## config.mk

```make
export PLATFORM = asap7
export DESIGN_NAME = video_palctl
export DESIGN_NICKNAME = d
export VERILOG_FILES = /design/src/rtl/video_pal_defs.sv /design/src/rtl/video_palctl_fifo.sv /design/src/rtl/video_palctl.sv
export SDC_FILE = /design/constraint.sdc
export NUM_CORES = 1
export LEC_CHECK = 0
export BUFFER_PORTS_ARGS = -buffer_cell BUFx2_ASAP7_75t_R
export CAP_MARGIN = 10
export CORE_UTILIZATION = 40
export CORNER = WC
export CTS_CLUSTER_SIZE = 30
export DETAILED_ROUTE_END_ITERATION = 6
export SLEW_MARGIN = 20
export SYNTH_ARGS = -nofsm -noshare
export SYNTH_HDL_FRONTEND = slang
export SYNTH_SLANG_ARGS = --single-unit
```

## constraint.sdc

```tcl
# times in ps, capacitances in fF
create_clock -name clk -period 500 [get_ports clk]
set_input_delay 100 -clock clk [delete_from_list [all_inputs] [get_ports clk]]
set_output_delay 100 -clock clk [all_outputs]
set_load 5 [all_outputs]
```

## src/rtl/video_pal_defs.sv

```systemverilog
// Shared definitions for the video palette write controller.
//   PAL_W / IDX_W / ENTRY_W : palette colour width, index width, queued entry width.
//   pal_state_e             : controller states INIT / IDLE / DRAIN.
//   default_colour()        : colour loaded into entry i by the default-palette sequencer.
package video_pal_defs;

    localparam int PAL_W   = 6;
    localparam int IDX_W   = 4;
    localparam int ENTRY_W = IDX_W + PAL_W;

    typedef enum logic [1:0] {
        INIT  = 2'd0,
        IDLE  = 2'd1,
        DRAIN = 2'd2
    } pal_state_e;

    // Index bits: [0]=B, [1]=R, [2]=G, [3]=bright. Colour layout is {g1,g0,r1,r0,b1,b0}.
    // A lit component is full scale when bright, two-thirds otherwise.
    function automatic logic [PAL_W-1:0] default_colour(input logic [IDX_W-1:0] i);
        logic [1:0] lit;
        lit = i[3] ? 2'b11 : 2'b10;
        return {i[2] ? lit : 2'b00, i[1] ? lit : 2'b00, i[0] ? lit : 2'b00};
    endfunction

endpackage

```

## src/rtl/video_palctl_fifo.sv

```systemverilog
// Synchronous first-word-fall-through queue for pending CPU palette writes.
//   clk_i, rst_i  : clock, asynchronous active-high reset
//   push_i/data_i : write an entry (ignored when full)
//   pop_i/data_o  : data_o always shows the oldest entry; pop_i retires it (ignored when empty)
//   flush_i       : discard all entries; wins over push and pop in the same cycle
//   full_o/empty_o: occupancy flags from the current (registered) level
//   level_next_o  : occupancy after this cycle's push/pop/flush, for registered status flags
module video_palctl_fifo
    import video_pal_defs::*;
#(
    parameter int DEPTH = 4,
    parameter int WIDTH = ENTRY_W,
    localparam int PTR_W = (DEPTH > 1) ? $clog2(DEPTH) : 1,
    localparam int LVL_W = $clog2(DEPTH) + 1
) (
    input  logic             clk_i,
    input  logic             rst_i,
    input  logic             push_i,
    input  logic [WIDTH-1:0] data_i,
    input  logic             pop_i,
    input  logic             flush_i,
    output logic [WIDTH-1:0] data_o,
    output logic             full_o,
    output logic             empty_o,
    output logic [LVL_W-1:0] level_next_o
);

    logic [WIDTH-1:0] mem_q [DEPTH];
    logic [PTR_W-1:0] wr_ptr_q, rd_ptr_q;
    logic [LVL_W-1:0] level_q, level_d;
    logic             do_push, do_pop;

    assign full_o  = (level_q == LVL_W'(DEPTH));
    assign empty_o = (level_q == '0);
    assign do_push = push_i && !full_o && !flush_i;
    assign do_pop  = pop_i && !empty_o && !flush_i;
    assign data_o  = mem_q[rd_ptr_q];
    assign level_next_o = level_d;

    always_comb begin
        level_d = level_q;
        if (flush_i) begin
            level_d = '0;
        end else if (do_push && !do_pop) begin
            level_d = level_q + LVL_W'(1);
        end else if (do_pop && !do_push) begin
            level_d = level_q - LVL_W'(1);
        end
    end

    // DEPTH is a power of two, so the pointers wrap naturally.
    always_ff @(posedge clk_i or posedge rst_i) begin
        if (rst_i) begin
            wr_ptr_q <= '0;
            rd_ptr_q <= '0;
            level_q  <= '0;
        end else begin
            level_q <= level_d;
            if (flush_i) begin
                wr_ptr_q <= '0;
                rd_ptr_q <= '0;
            end else begin
                if (do_push) wr_ptr_q <= wr_ptr_q + PTR_W'(1);
                if (do_pop)  rd_ptr_q <= rd_ptr_q + PTR_W'(1);
            end
        end
    end

    always_ff @(posedge clk_i) begin
        if (do_push) mem_q[wr_ptr_q] <= data_i;
    end

endmodule

```

## src/rtl/video_palctl.sv

```systemverilog
// Palette write controller: queues CPU palette writes and commits them to the
// palette RAM write port only while blanking (or immediately when BLANK_ONLY=0),
// and loads the default palette after reset or on init_req.
//   clk, rst              : 28 MHz video clock, asynchronous active-high reset
//   hblank, vblank        : blanking inputs that open the commit window
//   cpu_wr/cpu_idx/cpu_data, cpu_ready : CPU write request and queue-accept flag
//   init_req              : reload the default palette (flushes queued writes)
//   pal_wr/pal_idx/pal_data : palette write port; idx/data hold when pal_wr=0
//   busy                  : default load running or writes still queued
//
// state | meaning
// INIT  | writing default colours to entries 0..15, one per cycle
// IDLE  | queue empty or commit window closed, no write this cycle
// DRAIN | committing queued writes, one per cycle while the window is open
module video_palctl
    import video_pal_defs::*;
#(
    parameter int FIFO_DEPTH = 4,
    parameter bit BLANK_ONLY = 1'b1
) (
    input  logic             clk,
    input  logic             rst,
    input  logic             hblank,
    input  logic             vblank,
    input  logic             cpu_wr,
    input  logic [IDX_W-1:0] cpu_idx,
    input  logic [PAL_W-1:0] cpu_data,
    output logic             cpu_ready,
    input  logic             init_req,
    output logic             pal_wr,
    output logic [IDX_W-1:0] pal_idx,
    output logic [PAL_W-1:0] pal_data,
    output logic             busy
);

    localparam int LVL_W = $clog2(FIFO_DEPTH) + 1;

    pal_state_e       state_q, state_d;
    logic [IDX_W-1:0] cnt_q, cnt_d;
    logic             pal_wr_q, pal_wr_d;
    logic [IDX_W-1:0] pal_idx_q, pal_idx_d;
    logic [PAL_W-1:0] pal_data_q, pal_data_d;
    logic             busy_q, busy_d;
    logic             ready_q, ready_d;

    logic               commit, push, pop;
    logic [ENTRY_W-1:0] fifo_rd;
    logic               fifo_full, fifo_empty;
    logic [LVL_W-1:0]   level_next;

    assign commit = BLANK_ONLY ? (hblank | vblank) : 1'b1;
    // ready_q already encodes !full && state!=INIT for this cycle, so full is
    // judged before any pop happening alongside the push.
    assign push   = cpu_wr && ready_q && !init_req;
    assign pop    = !init_req && (state_q != INIT) && !fifo_empty && commit;

    video_palctl_fifo #(
        .DEPTH (FIFO_DEPTH),
        .WIDTH (ENTRY_W)
    ) u_fifo (
        .clk_i        (clk),
        .rst_i        (rst),
        .push_i       (push),
        .data_i       ({cpu_idx, cpu_data}),
        .pop_i        (pop),
        .flush_i      (init_req),
        .data_o       (fifo_rd),
        .full_o       (fifo_full),
        .empty_o      (fifo_empty),
        .level_next_o (level_next)
    );

    always_comb begin
        state_d    = state_q;
        cnt_d      = cnt_q;
        pal_wr_d   = 1'b0;
        pal_idx_d  = pal_idx_q;
        pal_data_d = pal_data_q;

        if (init_req) begin
            state_d = INIT;
            cnt_d   = '0;
        end else begin
            case (state_q)
                INIT: begin
                    pal_wr_d   = 1'b1;
                    pal_idx_d  = cnt_q;
                    pal_data_d = default_colour(cnt_q);
                    cnt_d      = cnt_q + IDX_W'(1);
                    if (cnt_q == IDX_W'(15)) state_d = IDLE;
                end
                IDLE, DRAIN: begin
                    if (pop) begin
                        pal_wr_d   = 1'b1;
                        pal_idx_d  = fifo_rd[ENTRY_W-1:PAL_W];
                        pal_data_d = fifo_rd[PAL_W-1:0];
                        state_d    = (level_next != '0) ? DRAIN : IDLE;
                    end else begin
                        state_d = IDLE;
                    end
                end
                default: begin
                    state_d = INIT;
                    cnt_d   = '0;
                end
            endcase
        end

        // Status flags describe the cycle after this edge, so derive them
        // from next-state values to keep them registered yet current.
        busy_d  = (state_d == INIT) || (level_next != '0);
        ready_d = (state_d != INIT) && (level_next != LVL_W'(FIFO_DEPTH));
    end

    always_ff @(posedge clk or posedge rst) begin
        if (rst) begin
            state_q    <= INIT;
            cnt_q      <= '0;
            pal_wr_q   <= 1'b0;
            pal_idx_q  <= '0;
            pal_data_q <= '0;
            busy_q     <= 1'b1;
            ready_q    <= 1'b0;
        end else begin
            state_q    <= state_d;
            cnt_q      <= cnt_d;
            pal_wr_q   <= pal_wr_d;
            pal_idx_q  <= pal_idx_d;
            pal_data_q <= pal_data_d;
            busy_q     <= busy_d;
            ready_q    <= ready_d;
        end
    end

    assign pal_wr    = pal_wr_q;
    assign pal_idx   = pal_idx_q;
    assign pal_data  = pal_data_q;
    assign busy      = busy_q;
    assign cpu_ready = ready_q;

    // fifo_full is implied by ready_q; kept visible for debug probing.
    logic unused_full;
    assign unused_full = fifo_full;

endmodule

```

==> metrics.txt, run 1 <==
Tot Pwr=0.2270 mW; peak ir drop on the vdd network=0.002098 V; Buffers & Inverters on Critical Path=1; antenna violation net count after detailed routing=0; highest fanout seen on the critical path=12; Residual DRC=0; routed length per placed instance=1.630 um; sequential group share of total power=52.8%; Final setup viols=0; Final nets=440; switching power share of the total=28.25%; Post-CTS Setup Bufs=0; Chip Height=13.13 um; hold-fix buffer count after cts=0; CTS Buffer Depth=2; cell area after synthesis=49.53 um2; post-DR vias/cell=6.280; type of the setup path with the least slack=register to register; Worst setup EP type=register; routability congestion estimate from global placement=0.5353; CTS Sinks=66; detailed placer's ending HPWL=579.7 um; worst hold path type=input pin to async pin; CTS buffer count=9; final setup skew=6.092 ps; largest area contributor in the synthesized netlist=DFFHQNx1; combinational power share=14.3%; sum of overflow across all layers after global routing=0; area added between synthesis and finish=10.77%; Final Hold Violating Endpoints=0; Final Max Slew Viols=0; kind of cell adding the most delay to the critical path=simple AND/OR/NAND/NOR gates; WL M2=364 um; internal power consumption=0.1622 mW; Max Clock Freq=2187 MHz; minimum hold slack=30.51 ps; initial standard-cell utilization of the core=41.43%; root cell of the clock tree=BUFx4; post-route setup TNS=0 ps; floorplan row count=40; first-pass GRT wire length=1.377 mm; M3 wire length=377 um; wirelength, routed=828 um; Setup crit end=pal_data[0]$_DFFE_PP0P_; cell with the largest stage delay on the worst path=DFFASRHQNx1; launch point of the critical path=u_fifo.level_q[2]$_DFF_PP0_; Critical R2R Launch=u_fifo.level_q[2]$_DFF_PP0_; CP Data Required Time=557 ps; via count=3,190; register-to-register setup slack=43 ps; worst flop-to-flop path endpoint=pal_data[0]$_DFFE_PP0P_; r2r worst-path depth=5; CP Launch Type=register; M4 wire len=55 um; overall die area=172.3 um2; Synth Warn #=1; die span in x=13.13 um; reported net switching power=0.06411 mW; Clock Pin Slew Worst Setup and Hold Paths=30 ps; Tot GR Track Use=6.151%; share of layout cells above drive strength 1=32.71%; length of the first detailed-routing pass in iterations=4; Period minus WS final=457.3 ps; Filler Cell Count=651; leakage power total=627.5 nW; delay of the slowest critical-path stage=143 ps; signal arrival time at the worst endpoint=514 ps; initial DRC count=73; via count of the first global-routing pass=2,981; placeable core area=119.6 um2; Antenna Cells=0; Pwr per Cell Area=4137 mW/mm2; synthesized flop and latch total=66; post-synthesis sequential area ratio=43.45%; setup repair after global routing missed its margin=false; cell count along the critical path=5; Netlist cell types=30; normalized max-slew margin=59.42%; slew of the pin with the lowest slew margin=129.8 ps; number of levels in the clock H-tree=3; number of port buffers=28; ranking of synthesized cells by area=DFFHQNx1 24%, DFFASRHQNx1 20%, NAND2x1 13%, OA21x2 9.5%, OA211x2 5.9%; Resized Gates After CTS=0; total of max-cap violations=0; clock share of power=32.9%; area fraction of the dominant cell type after synthesis=23.55%; clock latency at the later pin of the worst-skew pair=89 ps; Mapped Cells=376; I/O pin cnt=29; critical path, cell by cell=AND3x1 > OR4x1 > NAND2x1 > INVx1 > AOI21x1; Synth Area per Inst=0.1317 um2; maximum number of pins on one net before global-route repair=43; final period utilization=91.46%; run status=complete, no violations; clock tree from TritonCTS=built
[cell usage after synthesis, drive strengths merged]
| cell | instances |
|---|---|
| NAND2 | 71 |
| INV | 46 |
| OA21 | 46 |
| DFFHQN | 40 |
| BUF | 27 |
| DFFASRHQN | 26 |
| OA211 | 25 |
| AND3 | 16 |
| OR3 | 16 |
| AO21 | 12 |
| OR4 | 10 |
| AOI21 | 6 |
| NOR2 | 6 |
| OAI21 | 6 |
| XNOR2 | 5 |
| AND2 | 4 |
| OR2 | 3 |
| AND4 | 2 |
| NOR3 | 2 |
| OAI22 | 2 |
| AO221 | 1 |
| NAND3 | 1 |
| OR5 | 1 |
| TIEHI | 1 |
| XOR2 | 1 |
[per-layer routing]
metal / part of all wire [%] / vias up / track usage, %
M4: 6.6 / 29 / 1.718
M5: 3.7 / 0 / 2.656
M1: - / 1315 / -
M6: 0 / 0 / 0
M3: 46 / 109 / 11.36
M2: 44 / 1737 / 14.52
M7: 0 / - / 0
[logic make-up (layout without fill, tap and decap cells)]
logic type,Yosys count,after routing,share of synthesized area [%]
simple gates,132,132,24.32
compound gates,98,98,21.22
buf+inv,73,100,8.979
flops,66,66,43.45
xor+xnor,6,6,1.943
other cells,1,26,0.08831
[stage by stage]
step	std cells	setup WS (ps)	cell area, um2	utilization, %
after floorplan	401	76.94	50.62	-
after global placement	493	35.30	53.46	44.72
after detailed placement	493	22.00	53.46	44.72
after CTS	508	42.07	54.86	45.89
after global routing	508	16.82	54.86	45.89
final	508	42.70	54.86	45.89
[flip-flops by register name (all words and copies together), names as in the netlist]
signal and count:
cpu_ready 1, u_fifo.level_q 3, u_fifo.rd_ptr_q 2, busy 1, pal_idx 4, u_fifo.mem_q 40
state_q 2, pal_wr 1, u_fifo.wr_ptr_q 2, cnt_q 4, pal_data 6
[worst min path at each step]
stage | end | from | depth (start not counted) | slack (ps)
floorplan | pal_data[4]$_DFFE_PP0P_ | pal_data[4]$_DFFE_PP0P_ | 1 | 81
global placement | pal_data[2]$_DFFE_PP0P_ | pal_data[2]$_DFFE_PP0P_ | 1 | 84
detailed placement | pal_data[2]$_DFFE_PP0P_ | pal_data[2]$_DFFE_PP0P_ | 1 | 85
CTS | cpu_ready$_DFF_PP0_ | rst | 2 | 27
global route | u_fifo.level_q[1]$_DFF_PP0_ | rst | 2 | 26
finish | cpu_ready$_DFF_PP0_ | rst | 2 | 31
[power by group through the flow]
stage	Clock (mW)	Combinational (mW)	Sequential [mW]
5_1_grt	0.0817	0.0347	0.120
6_report	0.0746	0.0326	0.120
3_3_place_gp	0	0.0325	0.123
2_1_floorplan	0	0.0263	0.122
3_5_place_dp	0	0.0328	0.123
4_1_cts	0.0771	0.0328	0.120
[area by class of cell]
class | count | area, um2 | area share [%]
multi-input combinational | 236 | 23.52 | 42.86
sequential | 66 | 21.52 | 39.22
timing repair buffer | 39 | 2.945 | 5.368
tap | 80 | 2.333 | 4.252
inverter | 46 | 2.012 | 3.667
clock buffer | 12 | 1.181 | 2.153
tie | 26 | 1.137 | 2.073
clock inverter | 3 | 0.2187 | 0.3986
[cell usage in the layout, fill, tap and decap left out, types with 9 or more instances in the layout]
cell type and instances:
OA21x2 46, OA211x2 25, NAND2x1 71, DFFASRHQNx1 26, OR4x1 9, TIEHIx1 26, AO21x1 12, INVx1 46
BUFx4 9, DFFHQNx1 40, OR3x1 16, AND3x1 16, BUFx2 36
(Power assumes the default switching activity.)
==> run 2, diff against run 1 <==
--- a/config.mk
+++ b/config.mk
@@ -5,6 +5,7 @@
 export SDC_FILE = /design/constraint.sdc
 export NUM_CORES = 1
 export LEC_CHECK = 0
+export ABC_AREA = 1
 export BUFFER_PORTS_ARGS = -buffer_cell BUFx2_ASAP7_75t_R
 export CAP_MARGIN = 10
 export CORE_UTILIZATION = 40
==> metrics.txt, run 2 <==
via count of the first global-routing pass=2,860 (-4.1%); Buffers & Inverters on Critical Path=1 (unchanged); routed length per placed instance=1.681 um (+3.1%); Synth Area per Inst=0.1312 um2 (-0.38%); via count=3,033 (-4.9%); initial DRC count=59 (-19%); root cell of the clock tree=BUFx4; clock latency at the later pin of the worst-skew pair=89 ps (about the same); register containing the most flip-flops in the final layout=u_fifo.mem_q; post-synthesis sequential area ratio=46.33% (+2.9 points); area fraction in and, or, nand and nor cells after synthesis=17.80% (-6.5 points); maximum number of pins on one net before global-route repair=22 (-49%); area fraction in compound gates after synthesis=27.53% (+6.3 points); final period utilization=93.21% (+1.7 points); Final Max Slew Viols=0 (unchanged); CTS Buffer Depth=2 (unchanged); die span in x=12.78 um (-2.7%); sum of overflow across all layers after global routing=0 (unchanged); routability congestion estimate from global placement=0.5081 (-5.1%); I/O pin cnt=29 (unchanged); main combinational cell family by area after synthesis=compound AO/OA/AOI/OAI gates; leakage power total=604.5 nW (-3.7%); arithmetic-cell share of the synthesized area counting full adders, half adders and majority gates=0% (unchanged); M4 wire len=51 um (-7.3%); most frequently used flop master after synthesis=DFFHQNx1; Residual DRC=0 (unchanged); multi-input gate area in the final layout=21.21 um2 (-9.8%); Final nets=426 (-3.2%); Pwr per Cell Area=3917 mW/mm2 (-5.3%); worst hold path type=input pin to async pin; run status=complete, no violations; number of port buffers=28 (unchanged); Tot GR Track Use=6.490% (+0.34 points); ranking of synthesized cells by area=DFFHQNx1 25%, DFFASRHQNx1 21%, AO21x1 18%, NOR2x1 9.2%, INVx1 3.9%; type of the setup path with the least slack=register to register; area taken by flip-flops and latches=21.52 um2 (unchanged); most frequent standard cell in the layout excluding fill and tap cells=AO21x1; peak ir drop on the vdd network=0.001900 V (-9.5%); signal arrival time at the worst endpoint=529 ps (+16 ps); first-pass GRT wire length=1.351 mm (-1.9%); area added between synthesis and finish=13.34%; number of levels in the clock H-tree=3 (unchanged); slew of the pin with the lowest slew margin=174.0 ps (+44.11 ps); CP Launch Type=register; largest area contributor in the synthesized netlist=DFFHQNx1; Final setup viols=0 (unchanged); normalized max-slew margin=45.64% (-14 points); Resized Gates After CTS=0 (unchanged); cell with the largest stage delay on the worst path=DFFASRHQNx1; parity-gate share of the synthesized area counting xor and xnor cells=0.3453% (-1.6 points); clock tree from TritonCTS=built; WL M2=361 um (-0.82%); cell area after synthesis=46.45 um2 (-6.2%); Post-CTS Setup Bufs=0 (unchanged); initial standard-cell utilization of the core=41.05% (-0.37 points); hold-fix buffer count after cts=0 (unchanged); CTS Sinks=66 (unchanged); Tot Pwr=0.2062 mW (-9.1%); CP most frequent cell=NAND2x1; total of max-cap violations=0 (unchanged); area fraction of the dominant cell type after synthesis=25.11% (+1.6 points); synthesized flop and latch total=66 (unchanged); M3 wire length=391 um (+3.7%); Chip Height=12.78 um (-2.7%); highest fanout seen on the critical path=9 (-3); placeable core area=113.2 um2 (-5.4%); minimum hold slack=30.72 ps (+0.2073 ps); post-route setup TNS=0 ps (unchanged); Final Hold Violating Endpoints=0 (unchanged); number of flip-flops in the largest register=40 (unchanged); commonest cells in the netlist=97 x AO21x1, 49 x NOR2x1, 41 x INVx1, 40 x DFFHQNx1, 26 x DFFASRHQNx1; CP Data Required Time=563 ps (+7 ps); Netlist cell types=29 (-3.3%); Clock Pin Slew Worst Setup and Hold Paths=32 ps (+2 ps); Mapped Cells=354 (-5.9%); library cell with the highest instance count after synthesis=AO21x1; length of the first detailed-routing pass in iterations=4 (unchanged); floorplan row count=39 (-2.5%); critical path, cell by cell=NAND2x2 > NOR2x2 > NOR2x2 > INVx2 > NAND2x1 > AO21x1 > NAND2x1 > NAND2x1 > OA21x2; detailed placer's ending HPWL=597.1 um (+3.0%); wirelength, routed=827 um (-0.12%); delay of the slowest critical-path stage=127 ps (-16 ps); CTS buffer count=9 (unchanged); Worst setup EP type=register; Antenna Cells=0 (unchanged); Max Clock Freq=2146 MHz (-1.9%); Period minus WS final=466.0 ps (+8.726 ps); setup repair after global routing missed its margin=false; final core utilization=46.53% (+0.64 points); share of layout cells above drive strength 1=20.53% (-12 points); commonest non-fill, non-tap cells in the layout=97 x AO21x1, 49 x NOR2x1, 41 x INVx1, 40 x BUFx2, 40 x DFFHQNx1; share of synthesized flip-flops with an asynchronous set or reset=39.39% (unchanged); overall die area=163.2 um2 (-5.3%); Synth Warn #=1 (unchanged); post-DR vias/cell=6.165 (-1.8%); kind of cell adding the most delay to the critical path=simple AND/OR/NAND/NOR gates; Filler Cell Count=634 (-2.6%); final setup skew=5.977 ps (-0.1146 ps); antenna violation net count after detailed routing=0 (unchanged)
## run 2: cell types whose count changed after synthesis, sizes merged, moves of 13 or more
cell	previous run	this run
AO21	12	97
NAND2	71	12
NOR2	6	51
OA21	46	11
OA211	25	1
OR3	16	3
## run 2: routing by layer
layer	up-vias	GRT usage (%)	part of all wire, %
M1	1245	-	-
M2	1632	15.34	44
M3	131	12.49	47
M4	25	2.040	6.2
M5	0	2.032	2.8
M6	0	0	0
M7	-	0	0
## run 2: final timing paths
path / cells past startpoint / from / end / slack (ps)
worst max-delay path: 9 / u_fifo.level_q[1]$_DFF_PP0_ / cpu_ready$_DFF_PP0_ / 34
worst min-delay path: 2 / rst / cnt_q[1]$_DFFE_PP0P_ / 31
worst max register to register: 9 / u_fifo.level_q[1]$_DFF_PP0_ / cpu_ready$_DFF_PP0_ / 34
worst min register to register: 1 / pal_data[1]$_DFFE_PP0P_ / pal_data[1]$_DFFE_PP0P_ / 83
max in group asynchronous: 3 / rst / u_fifo.level_q[0]$_DFF_PP0_ / 330
min in group clk: 2 / cpu_data[0] / u_fifo.mem_q[1][0]$_DFFE_PP_ / 47
## run 2: area by class of cell
class	instances	area share [%]
multi-input cells	221	40.29
tie cells	26	2.160
clock buffers	12	2.243
repair buffers	42	5.926
well taps	78	4.320
inverters	44	3.766
clock inverters	3	0.4154
flip-flops and latches	66	40.88
## run 2: kinds of logic after synthesis
kind of cell,count (synthesis)
buf+inv,66
simple gates,86
compound gates,134
flops,66
other cells,1
xor+xnor,1
## run 2: through the flow
stage               setup slack [ps]  area (um2)  cells
floorplan                      59.92       47.55    379
global placement               44.33       51.25    477
detailed placement             34.05       51.25    477
CTS                            32.82       52.65    492
global route                   14.39       52.65    492
finish                         33.97       52.65    492
## run 2: report_power, final
group / switching, mW / internal, mW / leakage (nW)
clock: 0.0415 / 0.0331 / 21.8
sequential: 0.00195 / 0.109 / 187
combinational: 0.0120 / 0.00799 / 396
